==> config.mk <==
export PLATFORM = asap7
export DESIGN_NAME = regfile_sb
export DESIGN_NICKNAME = d
export VERILOG_FILES = /design/src/rtl/regfile_pkg.sv /design/src/rtl/regfile_scoreboard.sv /design/src/rtl/regfile_sb.sv
export SDC_FILE = /design/constraint.sdc
export NUM_CORES = 1
export LEC_CHECK = 0
export ABC_AREA = 1
export BUFFER_PORTS_ARGS = -buffer_cell BUFx2_ASAP7_75t_R
export CORE_MARGIN = 2.5
export CORE_UTILIZATION = 35
export CORNER = TC
export CTS_BUF_LIST = BUFx8_ASAP7_75t_R
export CTS_CLUSTER_SIZE = 8
export DETAILED_ROUTE_END_ITERATION = 16
export GPL_ROUTABILITY_DRIVEN = 0
export PLACE_DENSITY_LB_ADDON = 0.1
export SETUP_SLACK_MARGIN = 30.0
export SKIP_LAST_GASP = 1
export SLEW_MARGIN = 20
export SYNTH_ARGS = -nofsm -noshare
export SYNTH_HDL_FRONTEND = slang
export SYNTH_SLANG_ARGS = --single-unit
==> constraint.sdc <==
# times in ps, capacitances in fF
create_clock -name clk -period 1435 [get_ports clk]
set_input_delay 287 -clock clk [delete_from_list [all_inputs] [get_ports clk]]
set_output_delay 287 -clock clk [all_outputs]
set_load 0.5 [all_outputs]
==> src/rtl/regfile_pkg.sv <==
// Shared types, constants and helpers for the regfile_sb register file and its scoreboard.
package regfile_pkg;

    localparam int REG_AW   = 3;
    localparam int ZERO_REG = 0;
    localparam int POPCNT_W = 64;

    typedef logic [REG_AW-1:0] reg_addr_t;

    // Number of set bits; callers zero-extend narrower vectors to POPCNT_W.
    function automatic logic [6:0] popcount(input logic [POPCNT_W-1:0] v);
        logic [6:0] cnt;
        cnt = 7'd0;
        for (int i = 0; i < POPCNT_W; i++) begin
            cnt = cnt + {6'd0, v[i]};
        end
        return cnt;
    endfunction

endpackage

==> src/rtl/regfile_scoreboard.sv <==
// Busy scoreboard for regfile_sb: per-register busy bits, outstanding count and sticky WAW flag.
module regfile_scoreboard
    import regfile_pkg::*;
#(
    parameter int DEPTH = 8,
    parameter int AW    = $clog2(DEPTH)
) (
    input  logic             clk,
    input  logic             n_reset,
    input  logic             we,
    input  logic [AW-1:0]    waddr,
    input  logic             rsv,
    input  logic [AW-1:0]    rsv_addr,
    output logic [DEPTH-1:0] busy,
    output logic [AW:0]      pend_cnt,
    output logic             waw_err
);

    localparam logic [AW-1:0] ZERO_A = AW'(ZERO_REG);

    logic [DEPTH-1:0] busy_q, busy_d;
    logic [AW:0]      pend_q, pend_d;
    logic             waw_q, waw_d;
    logic             wr_hit_s, rsv_hit_s;

    // Next-state: write clears busy first, so a same-cycle reservation wins.
    always_comb begin
        busy_d    = busy_q;
        waw_d     = waw_q;
        wr_hit_s  = we  && (waddr    != ZERO_A);
        rsv_hit_s = rsv && (rsv_addr != ZERO_A);

        if (wr_hit_s) begin
            busy_d[waddr] = 1'b0;
        end else begin
            busy_d = busy_q;
        end

        if (rsv_hit_s) begin
            busy_d[rsv_addr] = 1'b1;
        end else begin
            busy_d[0] = 1'b0;
        end

        if (rsv_hit_s && busy_q[rsv_addr] && !(wr_hit_s && (waddr == rsv_addr))) begin
            waw_d = 1'b1;
        end else begin
            waw_d = waw_q;
        end

        pend_d = (AW+1)'(popcount(POPCNT_W'(busy_d)));
    end

    // Scoreboard state registers.
    always_ff @(posedge clk or negedge n_reset) begin
        if (!n_reset) begin
            busy_q <= {DEPTH{1'b0}};
            pend_q <= {(AW+1){1'b0}};
            waw_q  <= 1'b0;
        end else begin
            busy_q <= busy_d;
            pend_q <= pend_d;
            waw_q  <= waw_d;
        end
    end

    assign busy     = busy_q;
    assign pend_cnt = pend_q;
    assign waw_err  = waw_q;

endmodule

==> src/rtl/regfile_sb.sv <==
// picoMIPS register file with busy scoreboard, two read ports and two debug taps.
// Define REGFILE_SB_BYPASS_EN for same-cycle write-through on the read ports.
module regfile_sb
    import regfile_pkg::*;
#(
    parameter int N     = 8,
    parameter int DEPTH = 8,
    parameter int TAP0  = 3,
    parameter int TAP1  = 5,
    localparam int AW   = $clog2(DEPTH)
) (
    input  logic                clk,
    input  logic                n_reset,
    input  logic                we,
    input  logic [AW-1:0]       waddr,
    input  logic [N-1:0]        wdata,
    input  logic [AW-1:0]       raddr1,
    input  logic [AW-1:0]       raddr2,
    output logic signed [N-1:0] rdata1,
    output logic signed [N-1:0] rdata2,
    output logic                rbusy1,
    output logic                rbusy2,
    input  logic                rsv,
    input  logic [AW-1:0]       rsv_addr,
    output logic [AW:0]         pend_cnt,
    output logic                waw_err,
    output logic signed [N-1:0] tap0,
    output logic signed [N-1:0] tap1
);

    localparam logic [AW-1:0] ZERO_A = AW'(ZERO_REG);
    localparam logic [AW-1:0] TAP0_A = AW'(TAP0);
    localparam logic [AW-1:0] TAP1_A = AW'(TAP1);

    logic [N-1:0]     regs_q [DEPTH];
    logic [DEPTH-1:0] busy_s;
    logic             wr_hit_s;
    logic [N-1:0]     rdata1_s, rdata2_s;
    logic             rbusy1_s, rbusy2_s;

    assign wr_hit_s = we && (waddr != ZERO_A);

    regfile_scoreboard #(
        .DEPTH (DEPTH),
        .AW    (AW)
    ) u_sb (
        .clk      (clk),
        .n_reset  (n_reset),
        .we       (we),
        .waddr    (waddr),
        .rsv      (rsv),
        .rsv_addr (rsv_addr),
        .busy     (busy_s),
        .pend_cnt (pend_cnt),
        .waw_err  (waw_err)
    );

    // Storage array; register 0 is never written and stays zero.
    always_ff @(posedge clk or negedge n_reset) begin
        if (!n_reset) begin
            for (int i = 0; i < DEPTH; i++) begin
                regs_q[i] <= {N{1'b0}};
            end
        end else begin
            if (wr_hit_s) begin
                regs_q[waddr] <= wdata;
            end
        end
    end

    // Combinational read ports with optional write-through.
    always_comb begin
        rdata1_s = (raddr1 == ZERO_A) ? {N{1'b0}} : regs_q[raddr1];
        rdata2_s = (raddr2 == ZERO_A) ? {N{1'b0}} : regs_q[raddr2];
        rbusy1_s = busy_s[raddr1];
        rbusy2_s = busy_s[raddr2];
`ifdef REGFILE_SB_BYPASS_EN
        if (wr_hit_s && (raddr1 == waddr)) begin
            rdata1_s = wdata;
            rbusy1_s = 1'b0;
        end else begin
            rbusy1_s = busy_s[raddr1];
        end
        if (wr_hit_s && (raddr2 == waddr)) begin
            rdata2_s = wdata;
            rbusy2_s = 1'b0;
        end else begin
            rbusy2_s = busy_s[raddr2];
        end
`endif
    end

    assign rdata1 = rdata1_s;
    assign rdata2 = rdata2_s;
    assign rbusy1 = rbusy1_s;
    assign rbusy2 = rbusy2_s;
    assign tap0   = (TAP0_A == ZERO_A) ? {N{1'b0}} : regs_q[TAP0_A];
    assign tap1   = (TAP1_A == ZERO_A) ? {N{1'b0}} : regs_q[TAP1_A];

endmodule

==> flow_metrics.tcl, run 1 <==
set metrics [dict create \
    maxSlewViolCount 0 \
    fin_crit_sh_pct 64.31 \
    cts.sinks 69 \
    pin_count 63 \
    wl_m2_um 705 \
    worstMarginPinSlew_ps 229.6 \
    clk_path_buf_depth 2 \
    wl_m4_um 138 \
    yosysSeqAreaShare_pct 37.94 \
    layout_commonest_cell "AO21x1" \
    fp.dieW_um 19.03 \
    cts_setup_buffers 0 \
    rsz0062_at_grt "no" \
    grt_max_degree 70 \
    drt-vias-per-instance 6.740 \
    wirelength_mm 1.739 \
    hold_violations 0 \
    startpoint_type "input port" \
    max_slew_margin_pct 28.27 \
    diodes 0 \
    fmax_mhz 1084 \
    clock_latency_ps 55 \
    routedWlPerCell_um 2.297 \
    vias 5102 \
    place_ws_ps 487.7 \
    overflow 0 \
    leakagePower_nw 49.49 \
    synth_top_cell_by_area "DFFASRHQNx1" \
    crit_type "in -> out" \
    end_kind "output pin" \
    fillCellCount 1000 \
    wl_m3_um 821 \
    crit_required_ps 1148 \
    syn_inst 553 \
    drive_above_1_share_pct 26.72 \
    multi_input_area_um2 35.27 \
    synth_area_leaders "DFFASRHQNx1, AO21x1, OA21x2, NOR2x1, INVx1" \
    first_pass_iters 4 \
    drt_iter0_drc 81 \
    crit_path_max_fanout 20 \
    ant_nets 0 \
    tns_ps 0 \
    portBuffers 62 \
    rows 51 \
    swShare_pct 37.09 \
    grt_pass1_vias 4651 \
    syn_avg_cell_area_um2 0.1247 \
    ir_drop_mv 0.5162 \
    yosysTopAreaCellShare_pct 37.94 \
    synth-seq-cells 69 \
    hpwl_mm 1.254 \
    yosys.cell_types.count 32 \
    maxCapViolCount 0 \
    crit_arrival_ps 636 \
    design.core.area_um2 192.6 \
    rr_worst_depth 11 \
    grt_usage_pct 5.741 \
    p_per_area_nw_per_um2 2423 \
    setup_viol 0 \
    root_buffer "BUFx8" \
    p_switching_uw 70.39 \
    p_int_uw 119.4 \
    clkPwrFrac_pct 24.2 \
    postLayoutCoreUtil_pct 40.67 \
    most-common-layout-cells "AO21x1, INVx1, DFFASRHQNx1, TIEHIx1, OA21x2" \
    hold_path.class "reg -> reg" \
    postCtsHoldBufs 0 \
    finalCriticalPeriod_ps 922.9 \
    numCtsBuffers 9 \
    regArea_um2 26.16 \
    pwr-share-comb_pct 38.0 \
    whs_path_depth 1 \
    die_h_um 19.03 \
    status "finished, final reports clean" \
    fin_area_um2 78.32 \
    grt_pass1_wl_mm 2.619 \
    synthToLayoutAreaGrowth_pct 13.62 \
    syn_area_um2 68.93 \
    cts_tree "done" \
    yosysWarnings 1 \
    cts.repair.resized 0 \
    drc 0 \
    layout_setup_ws_ps 512.2 \
    start_util_pct 35.79 \
    clk_pin_slew_ps 16 \
    fin_skew_ps 3.154 \
    place_area_um2 75.96 \
    nets 677 \
    p_seq_share_pct 37.8 \
    die_area_um2 362.3 \
    cts.htree.levels 3 \
]
-- worst max-delay path, stage by stage --
cell	delay (ps)
BUFx2	40
INVx1	93
NOR2x1	80
INVx1	62
OAI21x1	18
AO21x1	25
BUFx2	21
-- per-layer routing --
metal  global-route usage, %  vias to the layer above
M7                         0                        -
M6                         0                        0
M5                     2.208                        2
M4                     2.109                       44
M3                     11.09                      255
M2                     12.62                     2878
M1                         -                     1923
-- power groups by stage --
stage	combinational (mW)	sequential [mW]	clock (mW)
after global routing	0.0766	0.0724	0.0486
after detailed placement	0.0726	0.0728	0
after global placement	0.0721	0.0728	0
final	0.0721	0.0717	0.0460
after floorplan	0.0595	0.0713	0
after CTS	0.0728	0.0718	0.0465
-- cell usage after synthesis --
cell type / count
OA22x2: 3
XOR2x2: 3
BUFx6f: 1
INVx4: 1
NAND2x1: 28
INVx2: 4
NOR2x1: 60
BUFx3: 2
FAx1: 3
NAND3x1: 2
OR3x1: 5
TIEHIx1: 1
AO32x1: 11
XOR2x1: 1
AO22x1: 5
AO21x1: 108
BUFx2: 44
AND4x1: 1
OAI21x1: 14
AO221x1: 3
AND3x1: 2
AND2x2: 2
OA21x2: 67
NAND3x2: 1
INVx3: 1
DFFASRHQNx1: 69
NOR3x1: 1
NAND2x2: 5
NOR2x2: 7
INVx1: 81
AOI21x1: 14
AOI211x1: 3
-- metrics by stage --
| stage | instances | power [mW] | hold slack (ps) |
|---|---|---|---|
| after floorplan | 621 | 0.1307 | 53.49 |
| after global placement | 739 | 0.1450 | 55.46 |
| after detailed placement | 739 | 0.1454 | 55.55 |
| after CTS | 755 | 0.1911 | 55.33 |
| after global routing | 757 | 0.1977 | 58.85 |
| final | 757 | 0.1898 | 55.01 |
-- state kept, by name, indices dropped and copies added (netlist names) --
signal	count
regs_q	40
tap0	8
tap1	8
u_sb.busy	8
u_sb.pend_cnt	4
u_sb.waw_err	1
-- layout make-up --
class                   count  share of cell area [%]
multi-input cells         349                   45.03
flip-flops and latches     69                   33.40
repair buffers             65                   6.255
inverters                  87                   5.026
tie cells                  69                   3.853
well taps                 102                   3.797
clock buffers               9                   2.010
clock inverters             7                  0.6329
-- cell families (layout without fill, tap and decap cells) --
group                    count (synthesis)  count (layout)  share of synthesized area (%)
AO/OA/AOI/OAI                          228             228                          33.21
XOR/XNOR                                 4               4                         0.9518
adder cells (fa/ha/maj)                  3               3                         0.8883
buffers and inverters                  134             168                          10.83
flip-flops                              69              69                          37.94
other                                    1              69                        0.06345
AND/OR/NAND/NOR                        114             114                          16.12
-- path summary, 6_finish.rpt --
kind	startpoint	to	slack (ps)
max	raddr1[0]	rdata1[4]	512
min	u_sb.waw_err	u_sb.waw_err	55
max reg2reg	u_sb.busy[1]	u_sb.pend_cnt[2]	899
min reg2reg	u_sb.waw_err	u_sb.waw_err	55
max in group asynchronous	n_reset	u_sb.busy[4]	1098
min in group asynchronous	n_reset	regs_q[54]	280
No activity file was read; power rests on OpenSTA's default activity.
==> run 2, diff against run 1 <==
--- a/config.mk
+++ b/config.mk
@@ -5,7 +5,7 @@
 export SDC_FILE = /design/constraint.sdc
 export NUM_CORES = 1
 export LEC_CHECK = 0
-export ABC_AREA = 1
+export ABC_AREA = 0
 export BUFFER_PORTS_ARGS = -buffer_cell BUFx2_ASAP7_75t_R
 export CORE_MARGIN = 2.5
 export CORE_UTILIZATION = 35
==> constraint.sdc (replaced) <==
# times in ps, capacitances in fF
create_clock -name clk -period 965 [get_ports clk]
set_input_delay 193 -clock clk [delete_from_list [all_inputs] [get_ports clk]]
set_output_delay 193 -clock clk [all_outputs]
set_load 0.5 [all_outputs]
==> flow_metrics.tcl, run 2 <==
set metrics [dict create \
    leakagePower_nw 49.70 \
    hpwl_mm 1.285 \
    yosysSeqAreaShare_pct 38.86 \
    start_util_pct 36.06 \
    fin_skew_ps 3.906 \
    fillCellCount 1010 \
    clock_latency_ps 55 \
    crit_path_max_fanout 39 \
    hold_path.class "reg -> reg" \
    synth.most_common_cell "INVx1" \
    rsz0062_at_grt "no" \
    worstMarginPinSlew_ps 228.3 \
    ant_nets 0 \
    startpoint_type "input port" \
    cts.sinks 69 \
    p_per_area_nw_per_um2 3882 \
    critPathTopFamily "buffers and inverters" \
    place_ws_ps 199.8 \
    vias 5160 \
    end_kind "output pin" \
    ys_top_cells_by_count "INVx1, AO21x1, DFFASRHQNx1, NAND2x1" \
    drive_above_1_share_pct 31.97 \
    yosysWarnings 1 \
    drc 0 \
    worstHoldStart "u_sb.waw_err" \
    diodes 0 \
    most-common-layout-cells "INVx1, AO21x1, DFFASRHQNx1, TIEHIx1, BUFx2" \
    maxSlewViolCount 0 \
    crit_required_ps 772 \
    layout_setup_ws_ps 233.8 \
    crit_slowest_cell "INVx1" \
    numCtsBuffers 9 \
    finalCriticalPeriod_ps 731.2 \
    first_pass_iters 4 \
    synth_flop_cell "DFFASRHQNx1" \
    clk_path_buf_depth 2 \
    synth_top_cell_by_area "DFFASRHQNx1" \
    pin_count 63 \
    cts_tree "done" \
    maxCapViolCount 0 \
    overflow 0 \
    cts.htree.levels 3 \
    hold_violations 0 \
    cts_setup_buffers 0 \
    portBuffers 62 \
    fmax_mhz 1368 \
    async_flop_share_pct 100.0 \
    fin_crit_sh_pct 75.78 \
    syn_inst 535 \
    crit_top_cell "BUFx2" \
    power_uw 296.6 \
    nets 657 \
    root_buffer "BUFx8" \
    largest_reg_flops 40 \
    die_h_um 18.87 \
    synth-seq-cells 69 \
    routedWlPerCell_um 2.442 \
    grt_usage_pct 5.938 \
    postCtsHoldBufs 0 \
    r2r_start "u_sb.busy[1]" \
    grt_pass1_vias 4496 \
    crit_type "in -> out" \
    top_register "regs_q" \
    max_stage_delay_ps 108 \
    critical_path_buf_inv_count 3 \
    syn_avg_cell_area_um2 0.1258 \
    grt_pass1_wl_mm 2.661 \
    yosysTopAreaCellShare_pct 38.86 \
    rows 50 \
    setup_viol 0 \
    ir_drop_mv 0.9113 \
    max_slew_margin_pct 28.65 \
    layout_commonest_cell "INVx1" \
    wirelength_mm 1.795 \
    crit_path_start "raddr1[0]" \
    grt_max_degree 70 \
    yosys.cell_types.count 29 \
    crit_arrival_ps 538 \
    drt_iter0_drc 162 \
    syn_area_um2 67.30 \
    drt-vias-per-instance 7.020 \
    tns_ps 0 \
    clk_pin_slew_ps 15 \
    cts.repair.resized 0 \
    crit_path_cell_trace "BUFx2 -> INVx1 -> OA211x2 -> OR3x1 -> OA21x2 -> BUFx2" \
    design.core.area_um2 186.6 \
    synth_area_leaders "DFFASRHQNx1, AO21x1, NAND2x1, OA211x2, OA21x2" \
    status "finished, final reports clean" \
    fp.dieW_um 18.87 \
    synthToLayoutAreaGrowth_pct 13.54 \
    die_area_um2 355.9 \
]
[run 2: cell types whose count changed after synthesis, sizes merged, moves of 24 or more]
cell   delta
AND2     +34
AO21     -37
NAND2    +24
NOR2     -33
OA21     -26
OA211    +36
[run 2: report_power, final]
| group | switching (mW) | leakage [nW] | internal (mW) |
|---|---|---|---|
| sequential | 0.0143 | 12.2 | 0.0960 |
| clock | 0.0326 | 3.12 | 0.0433 |
| combinational | 0.0530 | 34.4 | 0.0574 |
| total | 0.0998 | 49.7 | 0.197 |
[run 2: layout make-up]
| class | instances | area (µm²) | share of cell area, % |
|---|---|---|---|
| timing repair buffer | 63 | 4.607 | 6.029 |
| multi-input combinational | 344 | 34.07 | 44.59 |
| tie | 69 | 3.018 | 3.950 |
| sequential | 69 | 26.16 | 34.23 |
| clock inverter | 4 | 0.2624 | 0.3434 |
| inverter | 74 | 3.281 | 4.293 |
| clock buffer | 12 | 2.100 | 2.748 |
| tap | 100 | 2.916 | 3.816 |
[run 2: worst paths after layout]
check | to | slack, ps | depth (start not counted)
max in group asynchronous | u_sb.busy[2] | 719 | 2
max | rbusy1 | 234 | 6
min in group asynchronous | regs_q[5] | 189 | 2
min | u_sb.waw_err | 56 | 1
min reg2reg | u_sb.waw_err | 56 | 1
max reg2reg | u_sb.pend_cnt[2] | 441 | 12
[run 2: cells by family after synthesis]
family	after synthesis	synth area share (%)
buf+inv	121	10.44
flops	69	38.86
other cells	1	0.06499
xor+xnor	6	1.430
compound gates	178	27.60
simple gates	157	20.69
fa+ha+maj	3	0.9099
[run 2: stage by stage]
step	cell area, µm²	hold WS [ps]	util [%]	cells
2_1_floorplan	70.28	53.66	-	603
3_3_place_gp	74.05	55.93	39.68	719
3_5_place_dp	74.05	56.60	39.68	719
4_1_cts	76.41	57.44	40.95	735
5_1_grt	76.41	59.69	40.95	735
6_report	76.41	56.48	40.95	735
[run 2: layer usage]
metal	global-route usage, %	wire (µm)	vias up
M1	-	-	1883
M2	14.63	768	2927
M3	10.22	770	302
M4	2.022	172	48
M5	2.297	82	0
M6	0	0	0
M7	0	0	-
==> run 3, diff against run 2 <==
==> constraint.sdc (replaced) <==
# times in ps, capacitances in fF
create_clock -name clk -period 670 [get_ports clk]
set_input_delay 134 -clock clk [delete_from_list [all_inputs] [get_ports clk]]
set_output_delay 134 -clock clk [all_outputs]
set_load 0.5 [all_outputs]
==> flow_metrics.tcl, run 3 (synthesized netlist as in run 2, its figures left out) <==
set metrics [dict create \
    die_h_um 18.87 \
    grt_pass1_vias 4570 \
    fp.dieW_um 18.87 \
    crit_required_ps 705 \
    cts_setup_buffers 0 \
    leakagePower_nw 50.42 \
    swShare_pct 34.21 \
    p_switching_uw 145.6 \
    p_int_uw 280.0 \
    setup_viol 0 \
    end_kind "flop" \
    design.core.area_um2 186.6 \
    numCtsBuffers 9 \
    maxCapViolCount 0 \
    tns_ps 0 \
    root_buffer "BUFx8" \
    postCtsHoldBufs 0 \
    status "finished, final reports clean" \
    max_slew_margin_pct 39.25 \
    nets 662 \
    rows 50 \
    crit_top_cell "FAx1" \
    clk_pin_slew_ps 16 \
    rsz0062_at_grt "no" \
    r2r_slack_ps 137 \
    fin_area_um2 76.82 \
    most-common-layout-cells "INVx1, AO21x1, DFFASRHQNx1, TIEHIx1, BUFx2" \
    hpwl_mm 1.314 \
    hold_violations 0 \
    vias 5131 \
    wirelength_mm 1.803 \
    hold_path.class "reg -> reg" \
    crit_path_cell_trace "BUFx2 -> OR3x1 -> AND3x1 -> XNOR2x2 -> FAx1 -> FAx1 -> INVx1 -> FAx1 -> INVx1 -> AND3x1 -> AO21x1 -> AO221x1 -> AO21x2" \
    max_stage_delay_ps 93 \
    p_seq_share_pct 37.3 \
    grt_pass1_wl_mm 2.659 \
    holdWs_ps 55.64 \
    synthToLayoutAreaGrowth_pct 14.15 \
    die_area_um2 355.9 \
    layout_commonest_cell "INVx1" \
    fin_crit_sh_pct 87.06 \
    crit_slowest_cell "FAx1" \
    largest_reg_flops 40 \
    drive_above_1_share_pct 32.66 \
    first_pass_iters 4 \
    routedWlPerCell_um 2.436 \
    fillCellCount 989 \
    worstMarginPinSlew_ps 194.4 \
    clock_latency_ps 53 \
    pwr-share-comb_pct 37.3 \
    diodes 0 \
    place_area_um2 74.49 \
    fin_skew_ps 2.246 \
    cts.htree.levels 3 \
    p_per_area_nw_per_um2 5541 \
    overflow 0 \
    maxSlewViolCount 0 \
    ant_nets 0 \
    cts.sinks 69 \
    crit_type "in -> reg" \
    fmax_mhz 1714 \
    pin_count 63 \
    portBuffers 62 \
    start_util_pct 36.06 \
    cts.repair.resized 0 \
    cts_tree "done" \
    clk_path_buf_depth 2 \
    grt_max_degree 43 \
    drc 0 \
    drt-vias-per-instance 6.934 \
    crit_arrival_ps 619 \
    ir_drop_mv 1.407 \
    startpoint_type "input port" \
    finalCriticalPeriod_ps 583.3 \
    drt_iter0_drc 103 \
    grt_usage_pct 5.970 \
    crit_path_max_fanout 14 \
    clkPwrFrac_pct 25.4 \
    top_register "regs_q" \
]
==> run 3: worst max-delay path: cells and delay by family <==
family,cells,cell delay [ps]
and+or+nand+nor,3,93
buffers and inverters,3,86
xor gates and xnor gates,1,40
AOI/OAI and AO/OA,3,57
adders and majority gates,3,206
==> run 3: metrics by stage <==
step           power [mW]  util [%]  instances  setup WS (ps)
2_1_floorplan      0.2898         -        603          70.26
3_3_place_gp       0.3197     39.91        724          49.98
3_5_place_dp       0.3208     39.91        724          36.16
4_1_cts            0.4290     41.16        740          92.02
5_1_grt            0.4429     41.16        740          70.95
6_report           0.4257     41.16        740          86.69
==> run 3: routing by layer <==
metal / GRT usage (%) / wire length (µm)
M4: 2.022 / 168
M5: 2.131 / 69
M6: 0 / 0
M3: 10.75 / 795
M7: 0 / 0
M2: 14.33 / 769
==> run 3: layout make-up <==
cell class	count	area (µm²)	area share, %
Clock buffer	11	1.925	2.505
Clock inverter	5	0.4082	0.5314
Inverter	74	3.281	4.270
Multi-Input combinational cell	344	34.07	44.35
Sequential cell	69	26.16	34.05
Tap cell	100	2.916	3.796
Tie cell	69	3.018	3.929
Timing Repair Buffer	68	5.045	6.567
==> run 3: power by group through the flow <==
| stage | registers [mW] | clock network [mW] | logic, mW |
|---|---|---|---|
| 6_report | 0.159 | 0.108 | 0.159 |
| 5_1_grt | 0.160 | 0.114 | 0.168 |
| 4_1_cts | 0.159 | 0.110 | 0.160 |
| 3_5_place_dp | 0.161 | 0 | 0.160 |
| 3_3_place_gp | 0.161 | 0 | 0.159 |
| 2_1_floorplan | 0.159 | 0 | 0.131 |
==> run 3: worst paths after layout <==
path                         startpoint                to  depth (start not counted)
min in group asynchronous       n_reset        regs_q[26]                          1
max in group asynchronous       n_reset        regs_q[40]                          2
setup reg to reg           u_sb.busy[1]  u_sb.pend_cnt[2]                         12
hold reg to reg            u_sb.waw_err      u_sb.waw_err                          1
hold / removal             u_sb.waw_err      u_sb.waw_err                          1
setup / recovery            rsv_addr[0]  u_sb.pend_cnt[2]                         13
